File: src/rtl/input_debouncer_pkg.sv
// Shared definitions for the debounced-input conditioner: nibble width,
// default qualification length and reset value, FSM state encoding and
// the packed nibble payload that drives {a,b,c,d}.
package input_debouncer_pkg;

  localparam int unsigned NIBBLE_W = 4;

  // Defaults reused by any debounced input built on this block.
  localparam int unsigned          DEF_STABLE_CYCLES = 4;
  localparam logic [NIBBLE_W-1:0]  DEF_RESET_VAL     = 4'b0000;

  typedef enum logic {
    ST_IDLE  = 1'b0,
    ST_CHECK = 1'b1
  } state_e;

  // Bit order matches the raw nibble: bit3 -> a ... bit0 -> d.
  typedef struct packed {
    logic a;
    logic b;
    logic c;
    logic d;
  } nibble_t;

  // Counter width able to hold 0..n.
  function automatic int unsigned cnt_width(input int unsigned n);
    return $clog2(n + 1);
  endfunction

endpackage

File: src/rtl/input_debouncer_sync2.sv
// Two-flop synchroniser, one pair of flops per bit.
// Ports:
//   clk, rst_n : clock and asynchronous active-low reset
//   d_i        : asynchronous input bus
//   q_o        : synchronised bus (second stage)
module input_debouncer_sync2 #(
  parameter int unsigned          WIDTH     = 4,
  parameter logic [WIDTH-1:0]     RESET_VAL = '0
) (
  input  logic             clk,
  input  logic             rst_n,
  input  logic [WIDTH-1:0] d_i,
  output logic [WIDTH-1:0] q_o
);

  logic [WIDTH-1:0] s1_q;
  logic [WIDTH-1:0] s2_q;

  // Both stages load the reset value so no spurious edge leaves reset.
  always_ff @(posedge clk or negedge rst_n) begin
    if (!rst_n) begin
      s1_q <= RESET_VAL;
      s2_q <= RESET_VAL;
    end else begin
      s1_q <= d_i;
      s2_q <= s1_q;
    end
  end

  assign q_o = s2_q;

endmodule

File: src/rtl/input_debouncer.sv
// Four-bit input conditioner: synchronises a bouncing nibble and accepts a
// new value only after it has been seen unchanged for STABLE_CYCLES clocks.
// Ports:
//   clk, rst_n     : clock and asynchronous active-low reset
//   raw[3:0]       : unsynchronised nibble (bit3 -> a ... bit0 -> d)
//   a, b, c, d     : debounced stable nibble (registered)
//   changed        : one-cycle strobe coincident with a new {a,b,c,d}
//   busy           : candidate under qualification (decoded from state)
module input_debouncer
  import input_debouncer_pkg::*;
#(
  parameter int unsigned         STABLE_CYCLES = DEF_STABLE_CYCLES,
  parameter logic [NIBBLE_W-1:0] RESET_VAL     = DEF_RESET_VAL
) (
  input  logic                clk,
  input  logic                rst_n,
  input  logic [NIBBLE_W-1:0] raw,
  output logic                a,
  output logic                b,
  output logic                c,
  output logic                d,
  output logic                changed,
  output logic                busy
);

  localparam int unsigned      CNT_W    = cnt_width(STABLE_CYCLES);
  localparam logic [CNT_W-1:0] CNT_ONE  = CNT_W'(1);
  localparam logic [CNT_W-1:0] CNT_LAST = CNT_W'(STABLE_CYCLES - 1);

  if (STABLE_CYCLES < 2 || STABLE_CYCLES > 255) begin : g_bad_param
    $error("input_debouncer: STABLE_CYCLES must be in 2..255");
  end

  logic [NIBBLE_W-1:0] sync;
  state_e              state_q,   state_d;
  nibble_t             stable_q,  stable_d;
  logic [NIBBLE_W-1:0] cand_q,    cand_d;
  logic [CNT_W-1:0]    cnt_q,     cnt_d;
  logic                changed_q, changed_d;

  input_debouncer_sync2 #(
    .WIDTH     (NIBBLE_W),
    .RESET_VAL (RESET_VAL)
  ) u_sync2 (
    .clk   (clk),
    .rst_n (rst_n),
    .d_i   (raw),
    .q_o   (sync)
  );

  // State, candidate, counter and output registers.
  always_ff @(posedge clk or negedge rst_n) begin
    if (!rst_n) begin
      state_q   <= ST_IDLE;
      stable_q  <= nibble_t'(RESET_VAL);
      cand_q    <= RESET_VAL;
      cnt_q     <= '0;
      changed_q <= 1'b0;
    end else begin
      state_q   <= state_d;
      stable_q  <= stable_d;
      cand_q    <= cand_d;
      cnt_q     <= cnt_d;
      changed_q <= changed_d;
    end
  end

  // Next-state logic; CHECK conditions are evaluated in priority order.
  always_comb begin
    state_d   = state_q;
    stable_d  = stable_q;
    cand_d    = cand_q;
    cnt_d     = cnt_q;
    changed_d = 1'b0;
    case (state_q)
      ST_IDLE: begin
        if (sync != NIBBLE_W'(stable_q)) begin
          cand_d  = sync;
          cnt_d   = CNT_ONE;
          state_d = ST_CHECK;
        end
      end
      ST_CHECK: begin
        if (sync == NIBBLE_W'(stable_q)) begin
          // Input bounced back to the accepted value.
          cnt_d   = '0;
          state_d = ST_IDLE;
        end else if (sync != cand_q) begin
          // Different non-stable value: restart qualification on it.
          cand_d = sync;
          cnt_d  = CNT_ONE;
        end else if (cnt_q == CNT_LAST) begin
          stable_d  = nibble_t'(cand_q);
          changed_d = 1'b1;
          cnt_d     = '0;
          state_d   = ST_IDLE;
        end else begin
          cnt_d = cnt_q + CNT_ONE;
        end
      end
      default: begin
        state_d = ST_IDLE;
        cnt_d   = '0;
      end
    endcase
  end

  assign a       = stable_q.a;
  assign b       = stable_q.b;
  assign c       = stable_q.c;
  assign d       = stable_q.d;
  assign changed = changed_q;
  assign busy    = (state_q == ST_CHECK);

endmodule

File: config.mk
export PLATFORM = asap7
export DESIGN_NAME = input_debouncer
export DESIGN_NICKNAME = d
export VERILOG_FILES = /design/src/rtl/input_debouncer_pkg.sv /design/src/rtl/input_debouncer_sync2.sv /design/src/rtl/input_debouncer.sv
export SDC_FILE = /design/constraint.sdc
export NUM_CORES = 1
export LEC_CHECK = 0
export BUFFER_PORTS_ARGS = -buffer_cell BUFx4_ASAP7_75t_R
export CAP_MARGIN = 30
export CORE_MARGIN = 0.5
export CORE_UTILIZATION = 50
export CORNER = WC
export CTS_CLUSTER_SIZE = 12
export DETAILED_ROUTE_END_ITERATION = 12
export HOLD_SLACK_MARGIN = 15.0
export PLACE_DENSITY_LB_ADDON = 0.1
export SLEW_MARGIN = 20
export SYNTH_ARGS = -nofsm -noshare
export SYNTH_HDL_FRONTEND = slang
export SYNTH_HIERARCHICAL = 1
export SYNTH_MINIMUM_KEEP_SIZE = 0
export SYNTH_SLANG_ARGS = --single-unit
File: constraint.sdc
# times in ps, capacitances in fF
create_clock -name clk -period 1170 [get_ports clk]
set_input_delay 292.5 -clock clk [delete_from_list [all_inputs] [get_ports clk]]
set_output_delay 292.5 -clock clk [all_outputs]
set_load 3 [all_outputs]
Word level (Yosys, flattened, before mapping)
Index checks and enable logic that the tools add are counted.
{ "word_totals": {"ff_bits": 21, "latchBits": 0, "ram_bits": 0, "mem_bits_ro": 0, "in_bits": 6, "output_inout_bits": 6, "word_cells": 41, "mem_count": 0} }
{ "op_classes": {"n_addsub": 1, "mul": 0, "div": 0, "order_cmp": 0, "eq_ne": 7, "shift": 0, "n_mux": 18, "bitwise_logic": 3, "reduce_logical": 2} }
{ "op_table": {"columns": ["op", "count"], "rows": [
  ["3-bit 2-to-1 mux", 4],
  ["4-bit 2-to-1 mux", 3],
  ["1-bit 2-to-1 mux", 8],
  ["4-bit inequality test", 2],
  ["4-bit case mux with 2 select lines", 1],
  ["3-bit case mux with 2 select lines", 1],
  ["4-bit equality test", 1],
  ["2-bit inequality test, second input constant", 2],
  ["4-bit AND reduction", 1],
  ["3-bit by 1-bit adder with 3-bit output, second input constant", 1],
  ["3-bit by 2-bit equality test with 1-bit output, second input constant", 1],
  ["1-bit NOT", 3],
  ["3-bit AND reduction", 1],
  ["2-bit by 1-bit inequality test with 1-bit output, second input constant", 1],
  ["1-bit case mux with 2 select lines", 1]
]} }

Depth between registers and ports, before layout
Gate-level depths: netlist of run 1.
{ "depth": {"ltp_word": 5, "ltp_mapped": 7} }

Modules after synthesis
The synthesis of run 1 kept the hierarchy.
{ "modules_own_cells": {"columns": ["module", "instances", "cells_each", "area_per_inst_um2", "seq_area_each_um2"], "rows": [
  ["input_debouncer", 1, 73, 11.679, 4.928],
  ["input_debouncer_sync2", 1, 17, 3.660, 3.033]
]} }

Least setup slack after synthesis of run 1
OpenSTA, ideal clock, no wires.
{ "synth_timing": {"path_kind": "flip-flop to output port", "start": "register state_q, in the netlist busy", "end": "output port busy", "t_arrival_ps": 148.6, "slack_ps": 728.9, "path_stages_with_launch": 2, "path_buffers": 0, "path_cell_list": "DFFASRHQNx1 INVx1"} }
{ "synth_rtl": {"columns": ["item", "line_no", "text"], "rows": [
  ["start: declaration", "input_debouncer.sv:35", "state_e state_q, state_d;"],
  ["start signal: assignment", "input_debouncer.sv:60", "state_q <= state_d;"],
  ["end: declaration", "input_debouncer.sv:23", "output logic busy"]
]} }
No word-level cell between the ends.

Worst setup path after layout of run 1
{ "layout_timing": {"start": "register state_q, in the netlist busy", "end": "output port busy"} }
No word-level cell between the ends.

==> results of run 1 <==
[Yosys cell counts (all sizes together) (2+ instances only)]
master and n:
XOR2 4, XNOR2 8, NAND2 3, INV 20, AOI21 4, AO21 3, DFFASRHQN 21, OA21 3
OR4 2, TIEHI 2, BUF 2, AND3 2, OAI21 2, AND4 6
[area by class of cell]
cell class	count	area [um^2]
Clock buffer	4	0.292
Fill cell	158	10.8
Inverter	20	1.12
Multi-Input combinational cell	45	5.76
Sequential cell	21	7.96
Tap cell	40	1.17
Tie cell	21	0.919
Timing Repair Buffer	13	1.39
[placed cells by master, fill, tap and decap left out, types with 2 or more instances in the layout]
cell,Yosys,final
BUFx4_ASAP7_75t_R,0,11
AND3x1_ASAP7_75t_R,2,2
OA21x2_ASAP7_75t_R,3,3
AND4x1_ASAP7_75t_R,2,2
DFFASRHQNx1_ASAP7_75t_R,21,21
XNOR2x2_ASAP7_75t_R,8,8
OAI21x1_ASAP7_75t_R,2,2
OR4x1_ASAP7_75t_R,2,2
AND4x2_ASAP7_75t_R,4,4
INVx1_ASAP7_75t_R,11,11
NAND2x1_ASAP7_75t_R,3,3
AOI21x1_ASAP7_75t_R,4,4
BUFx2_ASAP7_75t_R,0,4
INVx3_ASAP7_75t_R,8,8
AO21x1_ASAP7_75t_R,2,2
TIEHIx1_ASAP7_75t_R,2,21
XOR2x2_ASAP7_75t_R,4,4
[metrics by stage]
stage                     area [um^2]  setup slack (ps)
after floorplan                  16.2               729
after CTS                        18.3               595
final                            18.6               597
after global placement           18.1               687
after detailed placement         18.1               683
after global routing             18.6               585
[critical path: stages, from the launching register on]
cell and delay, ps:
DFFASRHQNx1_ASAP7_75t_R 110, INVx1_ASAP7_75t_R 47, BUFx4_ASAP7_75t_R 56
[final timing paths]
kind                                           start                        to  slack [ps]
max                                   busy$_DFF_PN0_                      busy         597
min                        u_sync2/s1_q[1]$_DFF_PN0_  u_sync2/q_o[1]$_DFF_PN0_          74
max reg2reg                 u_sync2/q_o[0]$_DFF_PN0_      cnt_q[2]$_DFFE_PN0P_         718
min reg2reg                u_sync2/s1_q[1]$_DFF_PN0_  u_sync2/q_o[1]$_DFF_PN0_          74
max in group asynchronous                      rst_n     cand_q[2]$_DFFE_PN0P_         916
min in group asynchronous                      rst_n         changed$_DFF_PN0_         223
[power breakdown]
group / total (mW) / switching (mW) / internal, mW / leakage (nW)
clock: 0.00747 / 0.00475 / 0.00271 / 3.77
combinational: 0.0217 / 0.00960 / 0.0120 / 126
sequential: 0.0226 / 0.00407 / 0.0184 / 49.2
[registers in the layout, summed over array words and instances, names as in the netlist]
name          flops
busy              1
a                 1
b                 1
cnt_q             3
u_sync2/s1_q      4
u_sync2/q_o       4
cand_q            4
c                 1
d                 1
changed           1
[cells by family (layout without fill, tap and decap cells)]
group | Yosys count | after routing | synth area share (%)
xor gates and xnor gates | 12 | 12 | 12.5
AOI/OAI and AO/OA | 13 | 13 | 9.13
other | 2 | 21 | 0.570
DFF | 21 | 21 | 51.9
buffers and inverters | 22 | 37 | 9.98
and+or+nand+nor | 20 | 20 | 15.9
[per-layer routing]
| layer | share of wire, % | global-route usage [%] | routed length, um | up-vias |
|---|---|---|---|---|
| M4 | 5.1 | 1.90 | 10 | 9 |
| M3 | 54 | 13.1 | 105 | 35 |
| M7 | 0 | 0 | 0 | - |
| M5 | 2.1 | 2.57 | 4 | 0 |
| M2 | 38 | 14.5 | 74 | 494 |
| M1 | - | - | - | 332 |
| M6 | 0 | 0 | 0 | 0 |
==> results.py, run 1 <==
metrics = {
    "grt": {
        "grt.overflow.total": 0,
        "grt_pass1_vias": 853,
        "grt_first_pass_wirelength_um": 347,
        "grt_max_degree": 22,
        "grt_usage_pct": 6.52,
    },
    "clock_network": {
        "cts.repair_timing.setup_buffer_count": 0,
        "worst_skew_pair_later_pin_latency_ps": 68,
        "cts_tree": "built",
        "cts_max_path_buffers": 2,
        "tritoncts.num_buffers": 3,
        "cts-resized-gates": 0,
        "clk_pin_slew_ps": 52,
        "cts_num_sinks": 21,
        "cts_hold_buffers": 0,
        "clk_root_buffer_cell": "BUFx2_ASAP7_75t_R",
        "htree_levels": 1,
    },
    "logic_synthesis": {
        "syn-mean-instance-area_um2": 0.170,
        "seq_area_frac_synth_pct": 51.9,
        "yosysWarningCount": 33,
        "syn-instance-count": 90,
        "number_of_unique_standard_cell_types_used_by_synthesis": 27,
        "synth.area.top_cells": "DFFASRHQNx1_ASAP7_75t_R, XNOR2x2_ASAP7_75t_R, XOR2x2_ASAP7_75t_R, INVx3_ASAP7_75t_R, INVx1_ASAP7_75t_R",
        "asyncSetResetFlopFracSynth_pct": 100,
        "synthDominantAreaCellType": "DFFASRHQNx1_ASAP7_75t_R",
        "number_of_storage_elements_in_the_synthesis_netlist": 21,
        "syn-cell-area_um2": 15.3,
        "synth_ff_type": "DFFASRHQNx1_ASAP7_75t_R",
        "synth_top_area_share_pct": 51.9,
    },
    "timing": {
        "setup_viol": 0,
        "slew_violations": 0,
        "fin_hold_ws_ps": 73.6,
        "timing.max_slew.rel_slack_pct": 73.5,
        "rsz0062_at_grt": "no",
        "final_cycle_utilization_of_the_critical_path_pct": 49.0,
        "finalHoldViolCount": 0,
        "worstMarginPinSlew_ps": 84.7,
        "skew_ps": 6.20,
        "maxClockFrequency_mhz": 1750,
        "post_layout_minimum_cycle_time_ps": 573,
        "finalSetupTns_ps": 0,
    },
    "worst_setup_path": {
        "timing.critical_path.required_ps": 878,
        "cp_max_fo": 4,
        "setup.worst_path.start_class": "flop",
        "crit_type": "flop to primary output",
        "kind_of_capture_point_of_the_worst_setup_path": "primary output",
        "worst-endpoint-arrival_ps": 280,
        "timing.reg2reg.worst_path_depth": 7,
    },
    "die": {
        "initial_core_util_pct": 52.1,
        "die-area_um2": 42.7,
        "die_width_um": 6.54,
        "ioPinCount": 12,
        "row_count": 20,
        "coreArea_um2": 29.5,
        "die_height_um": 6.54,
    },
    "place": {
        "globalplace.congestion": 0.491,
        "detailedPlacementHpwl_um": 151,
        "io_buffers": 11,
        "place.detailed.instances": 158,
    },
    "min_path": {
        "hold-path-cell-count": 1,
        "hp-class": "flop to flop",
    },
    "pwr": {
        "power.density_cell_area_mw_per_mm2": 2780,
        "total_power_mw": 0.0517,
        "power.static_leakage_nw": 179,
        "vdd_ir_drop_max_mv": 1.75,
    },
    "routing": {
        "route.final.wire_length_um": 195,
        "routed-via-count": 870,
        "routedWlPerCell_um": 1.19,
        "firstDrtPassIters": 2,
        "first_iter_violations": 2,
        "drc_errors": 0,
        "mean_number_of_vias_per_cell": 5.30,
        "drt.antenna.violating_nets": 0,
    },
    "layout": {
        "final_non_filler_cell_total": 164,
        "post_synthesis_to_final_layout_area_growth_pct": 21.3,
        "final_nets": 131,
        "antennaDiodeCount": 0,
        "postLayoutCoreUtil_pct": 63.2,
        "drive_above_1_share_pct": 40.3,
    },
    "run": {
        "maxCapViolCount": 0,
    },
    "run_status": {
        "status": "completed",
    },
}
Note: power is estimated with default switching activity, not from simulation.
==> run 2, diff against run 1 <==
==> constraint.sdc (replaced) <==
# times in ps, capacitances in fF
create_clock -name clk -period 470 [get_ports clk]
set_input_delay 117.5 -clock clk [delete_from_list [all_inputs] [get_ports clk]]
set_output_delay 117.5 -clock clk [all_outputs]
set_load 3 [all_outputs]
==> run 2 against run 1 <==
Sequential cell count is the same. Critical path depth grew 4. Non-clock buffer count is the same. Combinational power grew 140%. Clock-buffer cell count is the same. Largest power group unchanged.
==> results.py, run 2 (synthesis gave the netlist of run 1 again) <==
metrics = {
    "run_status": {
        "status": "completed",
    },
    "timing": {
        "rsz0062_at_grt": "no",
        "finalSetupTns_ps": 0,
        "timing.max_slew.rel_slack_pct": 68.1,
        "slew_violations": 0,
        "fin_hold_ws_ps": 47.6,
        "worstMarginPinSlew_ps": 102,
        "maxClockFrequency_mhz": 2320,
        "setup_viol": 0,
        "skew_ps": 5.83,
        "finalHoldViolCount": 0,
        "final_cycle_utilization_of_the_critical_path_pct": 91.8,
        "post_layout_minimum_cycle_time_ps": 432,
    },
    "grt": {
        "grt_usage_pct": 6.70,
        "grt_max_degree": 22,
        "grt_pass1_vias": 839,
        "grt.overflow.total": 0,
        "grt_first_pass_wirelength_um": 355,
    },
    "worst_setup_path": {
        "regToRegStartpoint": "u_sync2/q_o[0]$_DFF_PN0_",
        "setup.worst_path.start_class": "flop",
        "cp_top_family": "simple AND/OR/NAND/NOR gates",
        "cp_cell_sequence": "INVx3 > XNOR2x2 > OR4x1 > BUFx2 > AND4x1 > OR3x1",
        "timing.critical_path.required_ps": 537,
        "cp_max_fo": 9,
        "kind_of_capture_point_of_the_worst_setup_path": "flop",
        "crit_type": "flop to flop",
        "critical_path_buf_inv_count": 2,
        "critical_path.slowest_cell": "DFFASRHQNx1_ASAP7_75t_R",
        "worst-endpoint-arrival_ps": 499,
        "critical_path_source": "u_sync2/q_o[0]$_DFF_PN0_",
        "cp_max_stage_delay_ps": 108,
    },
    "die": {
        "coreArea_um2": 29.5,
        "ioPinCount": 12,
        "row_count": 20,
        "initial_core_util_pct": 52.1,
        "die_height_um": 6.54,
        "die_width_um": 6.54,
        "die-area_um2": 42.7,
    },
    "clock_network": {
        "clk_root_buffer_cell": "BUFx2_ASAP7_75t_R",
        "cts.repair_timing.setup_buffer_count": 0,
        "worst_skew_pair_later_pin_latency_ps": 69,
        "cts_max_path_buffers": 2,
        "cts_hold_buffers": 0,
        "cts_tree": "built",
        "clk_pin_slew_ps": 53,
        "htree_levels": 1,
        "cts_num_sinks": 21,
        "cts-resized-gates": 0,
        "tritoncts.num_buffers": 3,
    },
    "layout": {
        "final.fill_count": 169,
        "area_of_the_multi_input_gates_um2": 5.76,
        "register_area_um2": 7.96,
        "post_synthesis_to_final_layout_area_growth_pct": 20.5,
        "drive_above_1_share_pct": 40.3,
        "antennaDiodeCount": 0,
        "final_nets": 131,
        "layout_common_cells": "DFFASRHQNx1_ASAP7_75t_R, TIEHIx1_ASAP7_75t_R, INVx1_ASAP7_75t_R, BUFx4_ASAP7_75t_R",
    },
    "routing": {
        "mean_number_of_vias_per_cell": 5.09,
        "m2_length_um": 84,
        "drc_errors": 0,
        "first_iter_violations": 32,
        "route.final.wire_length_um": 201,
        "firstDrtPassIters": 3,
        "routed-via-count": 835,
        "dr_wl_m4_um": 8,
        "routedWlPerCell_um": 1.23,
        "drt.antenna.violating_nets": 0,
        "m3RoutedLength_um": 106,
    },
    "min_path": {
        "hp-class": "input pin to async pin",
    },
    "pwr": {
        "vdd_ir_drop_max_mv": 3.82,
        "total_power_mw": 0.128,
        "power.static_leakage_nw": 175,
        "power.density_cell_area_mw_per_mm2": 6900,
    },
    "run": {
        "maxCapViolCount": 0,
    },
    "place": {
        "io_buffers": 11,
        "globalplace.congestion": 0.492,
        "detailedPlacementHpwl_um": 155,
    },
}
[run 2: layout make-up]
type                            instances  share of cell area [%]
Clock buffer                            4                    1.58
Tie cell                               21                    4.97
Inverter                               20                    6.07
Sequential cell                        21                    43.1
Multi-Input combinational cell         45                    31.2
Timing Repair Buffer                   13                    6.86
Tap cell                               40                    6.31
[run 2: worst paths after layout]
check                      depth (start not counted)  slack [ps]                        end
min                                                1          48          changed$_DFF_PN0_
max in group asynchronous                          1         391             busy$_DFF_PN0_
max                                                6          38       cnt_q[1]$_DFFE_PN0P_
min in group clk                                   1          51  u_sync2/s1_q[0]$_DFF_PN0_
max reg2reg                                        6          38       cnt_q[1]$_DFFE_PN0P_
min reg2reg                                        1          73   u_sync2/q_o[1]$_DFF_PN0_
[run 2: power by group]
part           leakage [nW]  switching (mW)  internal [mW]
logic                   122          0.0235         0.0288
registers              49.2          0.0105         0.0459
clock network          3.77          0.0121        0.00676
[run 2: through the flow]
step	utilization [%]	setup WS [ps]	area, um^2	cells
2_1_floorplan	-	82.7	16.2	109
3_3_place_gp	61.8	50.3	18.2	160
3_5_place_dp	61.8	41.5	18.2	160
4_1_cts	62.8	38.7	18.5	164
5_1_grt	62.8	27.5	18.5	164
6_report	62.8	38.4	18.5	164
[run 2: metal layers]
| metal | vias to the layer above | global-route usage [%] | part of all wire [%] |
|---|---|---|---|
| M7 | - | 0 | 0 |
| M3 | 27 | 13.3 | 53 |
| M6 | 0 | 0 | 0 |
| M1 | 332 | - | - |
| M4 | 5 | 1.70 | 4.0 |
| M2 | 471 | 15.5 | 42 |
| M5 | 0 | 2.47 | 1.0 |
==> run 3, diff against run 2 <==
--- a/config.mk
+++ b/config.mk
@@ -14,6 +14,7 @@
 export DETAILED_ROUTE_END_ITERATION = 12
 export HOLD_SLACK_MARGIN = 15.0
 export PLACE_DENSITY_LB_ADDON = 0.1
+export RECOVER_POWER = 100
 export SLEW_MARGIN = 20
 export SYNTH_ARGS = -nofsm -noshare
 export SYNTH_HDL_FRONTEND = slang
==> run 3 against run 2 <==
Wire length fell by 0.50%. Clock-buffer cell count unchanged. Maximum frequency decreased by 1.2%. Critical path depth unchanged. Power is 0.61% lower. Sequential cell count is the same. Worst setup slack worse by 5.3 ps. Global-route usage unchanged. Clock skew rose by 0.60 ps. Register-to-register slack worse by 5 ps. Combinational power decreased by 1%.
==> results.py, run 3 (synthesis gave the netlist of run 1 again) <==
metrics = {
    "run_status": {
        "status": "completed",
    },
    "grt": {
        "grt.overflow.total": 0,
        "grt_pass1_vias": 839,
        "grt_max_degree": 22,
        "grt_usage_pct": 6.70,
        "grt_first_pass_wirelength_um": 355,
    },
    "die": {
        "die_height_um": 6.54,
        "initial_core_util_pct": 52.1,
        "row_count": 20,
        "ioPinCount": 12,
        "die_width_um": 6.54,
        "coreArea_um2": 29.5,
        "die-area_um2": 42.7,
    },
    "place": {
        "io_buffers": 11,
        "detailedPlacementHpwl_um": 155,
        "globalplace.congestion": 0.492,
        "pre_cts_worst_setup_slack_ps": 41.5,
    },
    "pwr": {
        "power.density_cell_area_mw_per_mm2": 6930,
        "clkPwrFrac_pct": 14.8,
        "seq_power_share_pct": 44.4,
        "combPwrFrac_pct": 40.8,
        "power.static_leakage_nw": 173,
        "switching_share_pct": 35.8,
        "total_power_mw": 0.127,
        "p_sw_mw": 0.0454,
        "p_int_mw": 0.0813,
        "vdd_ir_drop_max_mv": 3.79,
    },
    "routing": {
        "dr_wl_m4_um": 12,
        "m3RoutedLength_um": 105,
        "firstDrtPassIters": 3,
        "first_iter_violations": 43,
        "route.final.wire_length_um": 200,
        "routed-via-count": 869,
        "routedWlPerCell_um": 1.22,
        "drc_errors": 0,
        "m2_length_um": 78,
        "mean_number_of_vias_per_cell": 5.30,
        "drt.antenna.violating_nets": 0,
    },
    "worst_setup_path": {
        "critical_path_source": "u_sync2/q_o[0]$_DFF_PN0_",
        "setup.reg_to_reg.worst_slack_ps": 33,
        "regToRegStartpoint": "u_sync2/q_o[0]$_DFF_PN0_",
        "cp_max_fo": 9,
        "kind_of_capture_point_of_the_worst_setup_path": "flop",
        "worst-endpoint-arrival_ps": 504,
        "timing.critical_path.required_ps": 537,
        "setup.worst_path.start_class": "flop",
        "crit_type": "flop to flop",
    },
    "timing": {
        "maxClockFrequency_mhz": 2290,
        "post_layout_minimum_cycle_time_ps": 437,
        "setup_viol": 0,
        "finalHoldViolCount": 0,
        "layout_setup_ws_ps": 33.1,
        "skew_ps": 6.43,
        "timing.max_slew.rel_slack_pct": 57.6,
        "worstMarginPinSlew_ps": 136,
        "final_cycle_utilization_of_the_critical_path_pct": 93.0,
        "slew_violations": 0,
        "finalSetupTns_ps": 0,
        "rsz0062_at_grt": "no",
    },
    "min_path": {
        "hp-class": "input pin to flop",
        "hold_path.startpoint": "raw[2]",
    },
    "run": {
        "maxCapViolCount": 0,
    },
    "layout": {
        "layout_common_cells": "DFFASRHQNx1_ASAP7_75t_R, TIEHIx1_ASAP7_75t_R, INVx1_ASAP7_75t_R",
        "post_synthesis_to_final_layout_area_growth_pct": 19.3,
        "area_of_the_multi_input_gates_um2": 5.63,
        "antennaDiodeCount": 0,
        "register_area_um2": 7.96,
        "final.fill_count": 172,
        "drive_above_1_share_pct": 38.7,
        "final_nets": 131,
    },
    "clock_network": {
        "htree_levels": 1,
        "cts-resized-gates": 0,
        "cts.repair_timing.setup_buffer_count": 0,
        "cts_hold_buffers": 0,
        "cts_tree": "built",
        "clk_root_buffer_cell": "BUFx2_ASAP7_75t_R",
        "cts_max_path_buffers": 2,
        "cts_num_sinks": 21,
        "tritoncts.num_buffers": 3,
        "worst_skew_pair_later_pin_latency_ps": 69,
        "clk_pin_slew_ps": 54,
    },
}
run 3: cell count changes in the layout (fill, tap and decap cells not counted):
cell,previous run,this run
INVx1_ASAP7_75t_R,11,12
BUFx4_ASAP7_75t_R,11,10
INVx3_ASAP7_75t_R,8,7
BUFx2_ASAP7_75t_R,6,7
NAND3x1_ASAP7_75t_R,0,1
NAND3x2_ASAP7_75t_R,1,0
run 3: layout make-up:
class                      instances  share of cell area, %
sequential                        21                   43.5
multi-input combinational         45                   30.8
tie                               21                   5.02
inverter                          20                   5.98
timing repair buffer              13                   6.77
clock buffer                       4                   1.59
tap                               40                   6.37
run 3: path summary, 6_finish.rpt:
| kind | endpoint | cells after the start |
|---|---|---|
| worst max register to register | cnt_q[1]$_DFFE_PN0P_ | 6 |
| worst min-delay path | u_sync2/s1_q[2]$_DFF_PN0_ | 1 |
| min in group asynchronous | cand_q[0]$_DFFE_PN0P_ | 1 |
| max in group asynchronous | a$_DFFE_PN0P_ | 1 |
| worst max-delay path | cnt_q[1]$_DFFE_PN0P_ | 6 |
| worst min register to register | u_sync2/q_o[1]$_DFF_PN0_ | 1 |
run 3: power by group through the flow:
stage	sequential (mW)	combinational [mW]	clock [mW]
CTS	0.0565	0.0526	0.0194
global route	0.0574	0.0542	0.0203
floorplan	0.0561	0.0439	0
global placement	0.0574	0.0521	0
detailed placement	0.0577	0.0525	0
finish	0.0563	0.0518	0.0188
run 3: critical path, cell delays in order, from the launching register on:
cell	delay (ps)
DFFASRHQNx1_ASAP7_75t_R	95
INVx1_ASAP7_75t_R	38
XNOR2x2_ASAP7_75t_R	62
OR4x1_ASAP7_75t_R	93
BUFx2_ASAP7_75t_R	66
AND4x1_ASAP7_75t_R	36
OR3x1_ASAP7_75t_R	44
run 3: metal layers:
layer	GRT usage, %	share of wire (%)	vias to the layer above
M3	13.3	53	40
M4	1.70	6.0	8
M1	-	-	333
M2	15.5	39	488
M6	0	0	0
M7	0	0	-
M5	2.47	2.0	0
run 3: metrics by stage:
step	util [%]	std cells	hold WS [ps]	area, um^2
6_report	62.1	164	51.0	18.3
5_1_grt	62.1	164	46.2	18.3
4_1_cts	62.8	164	48.0	18.5
3_5_place_dp	61.8	160	75.3	18.2
3_3_place_gp	61.8	160	74.7	18.2
2_1_floorplan	-	109	74.3	16.2
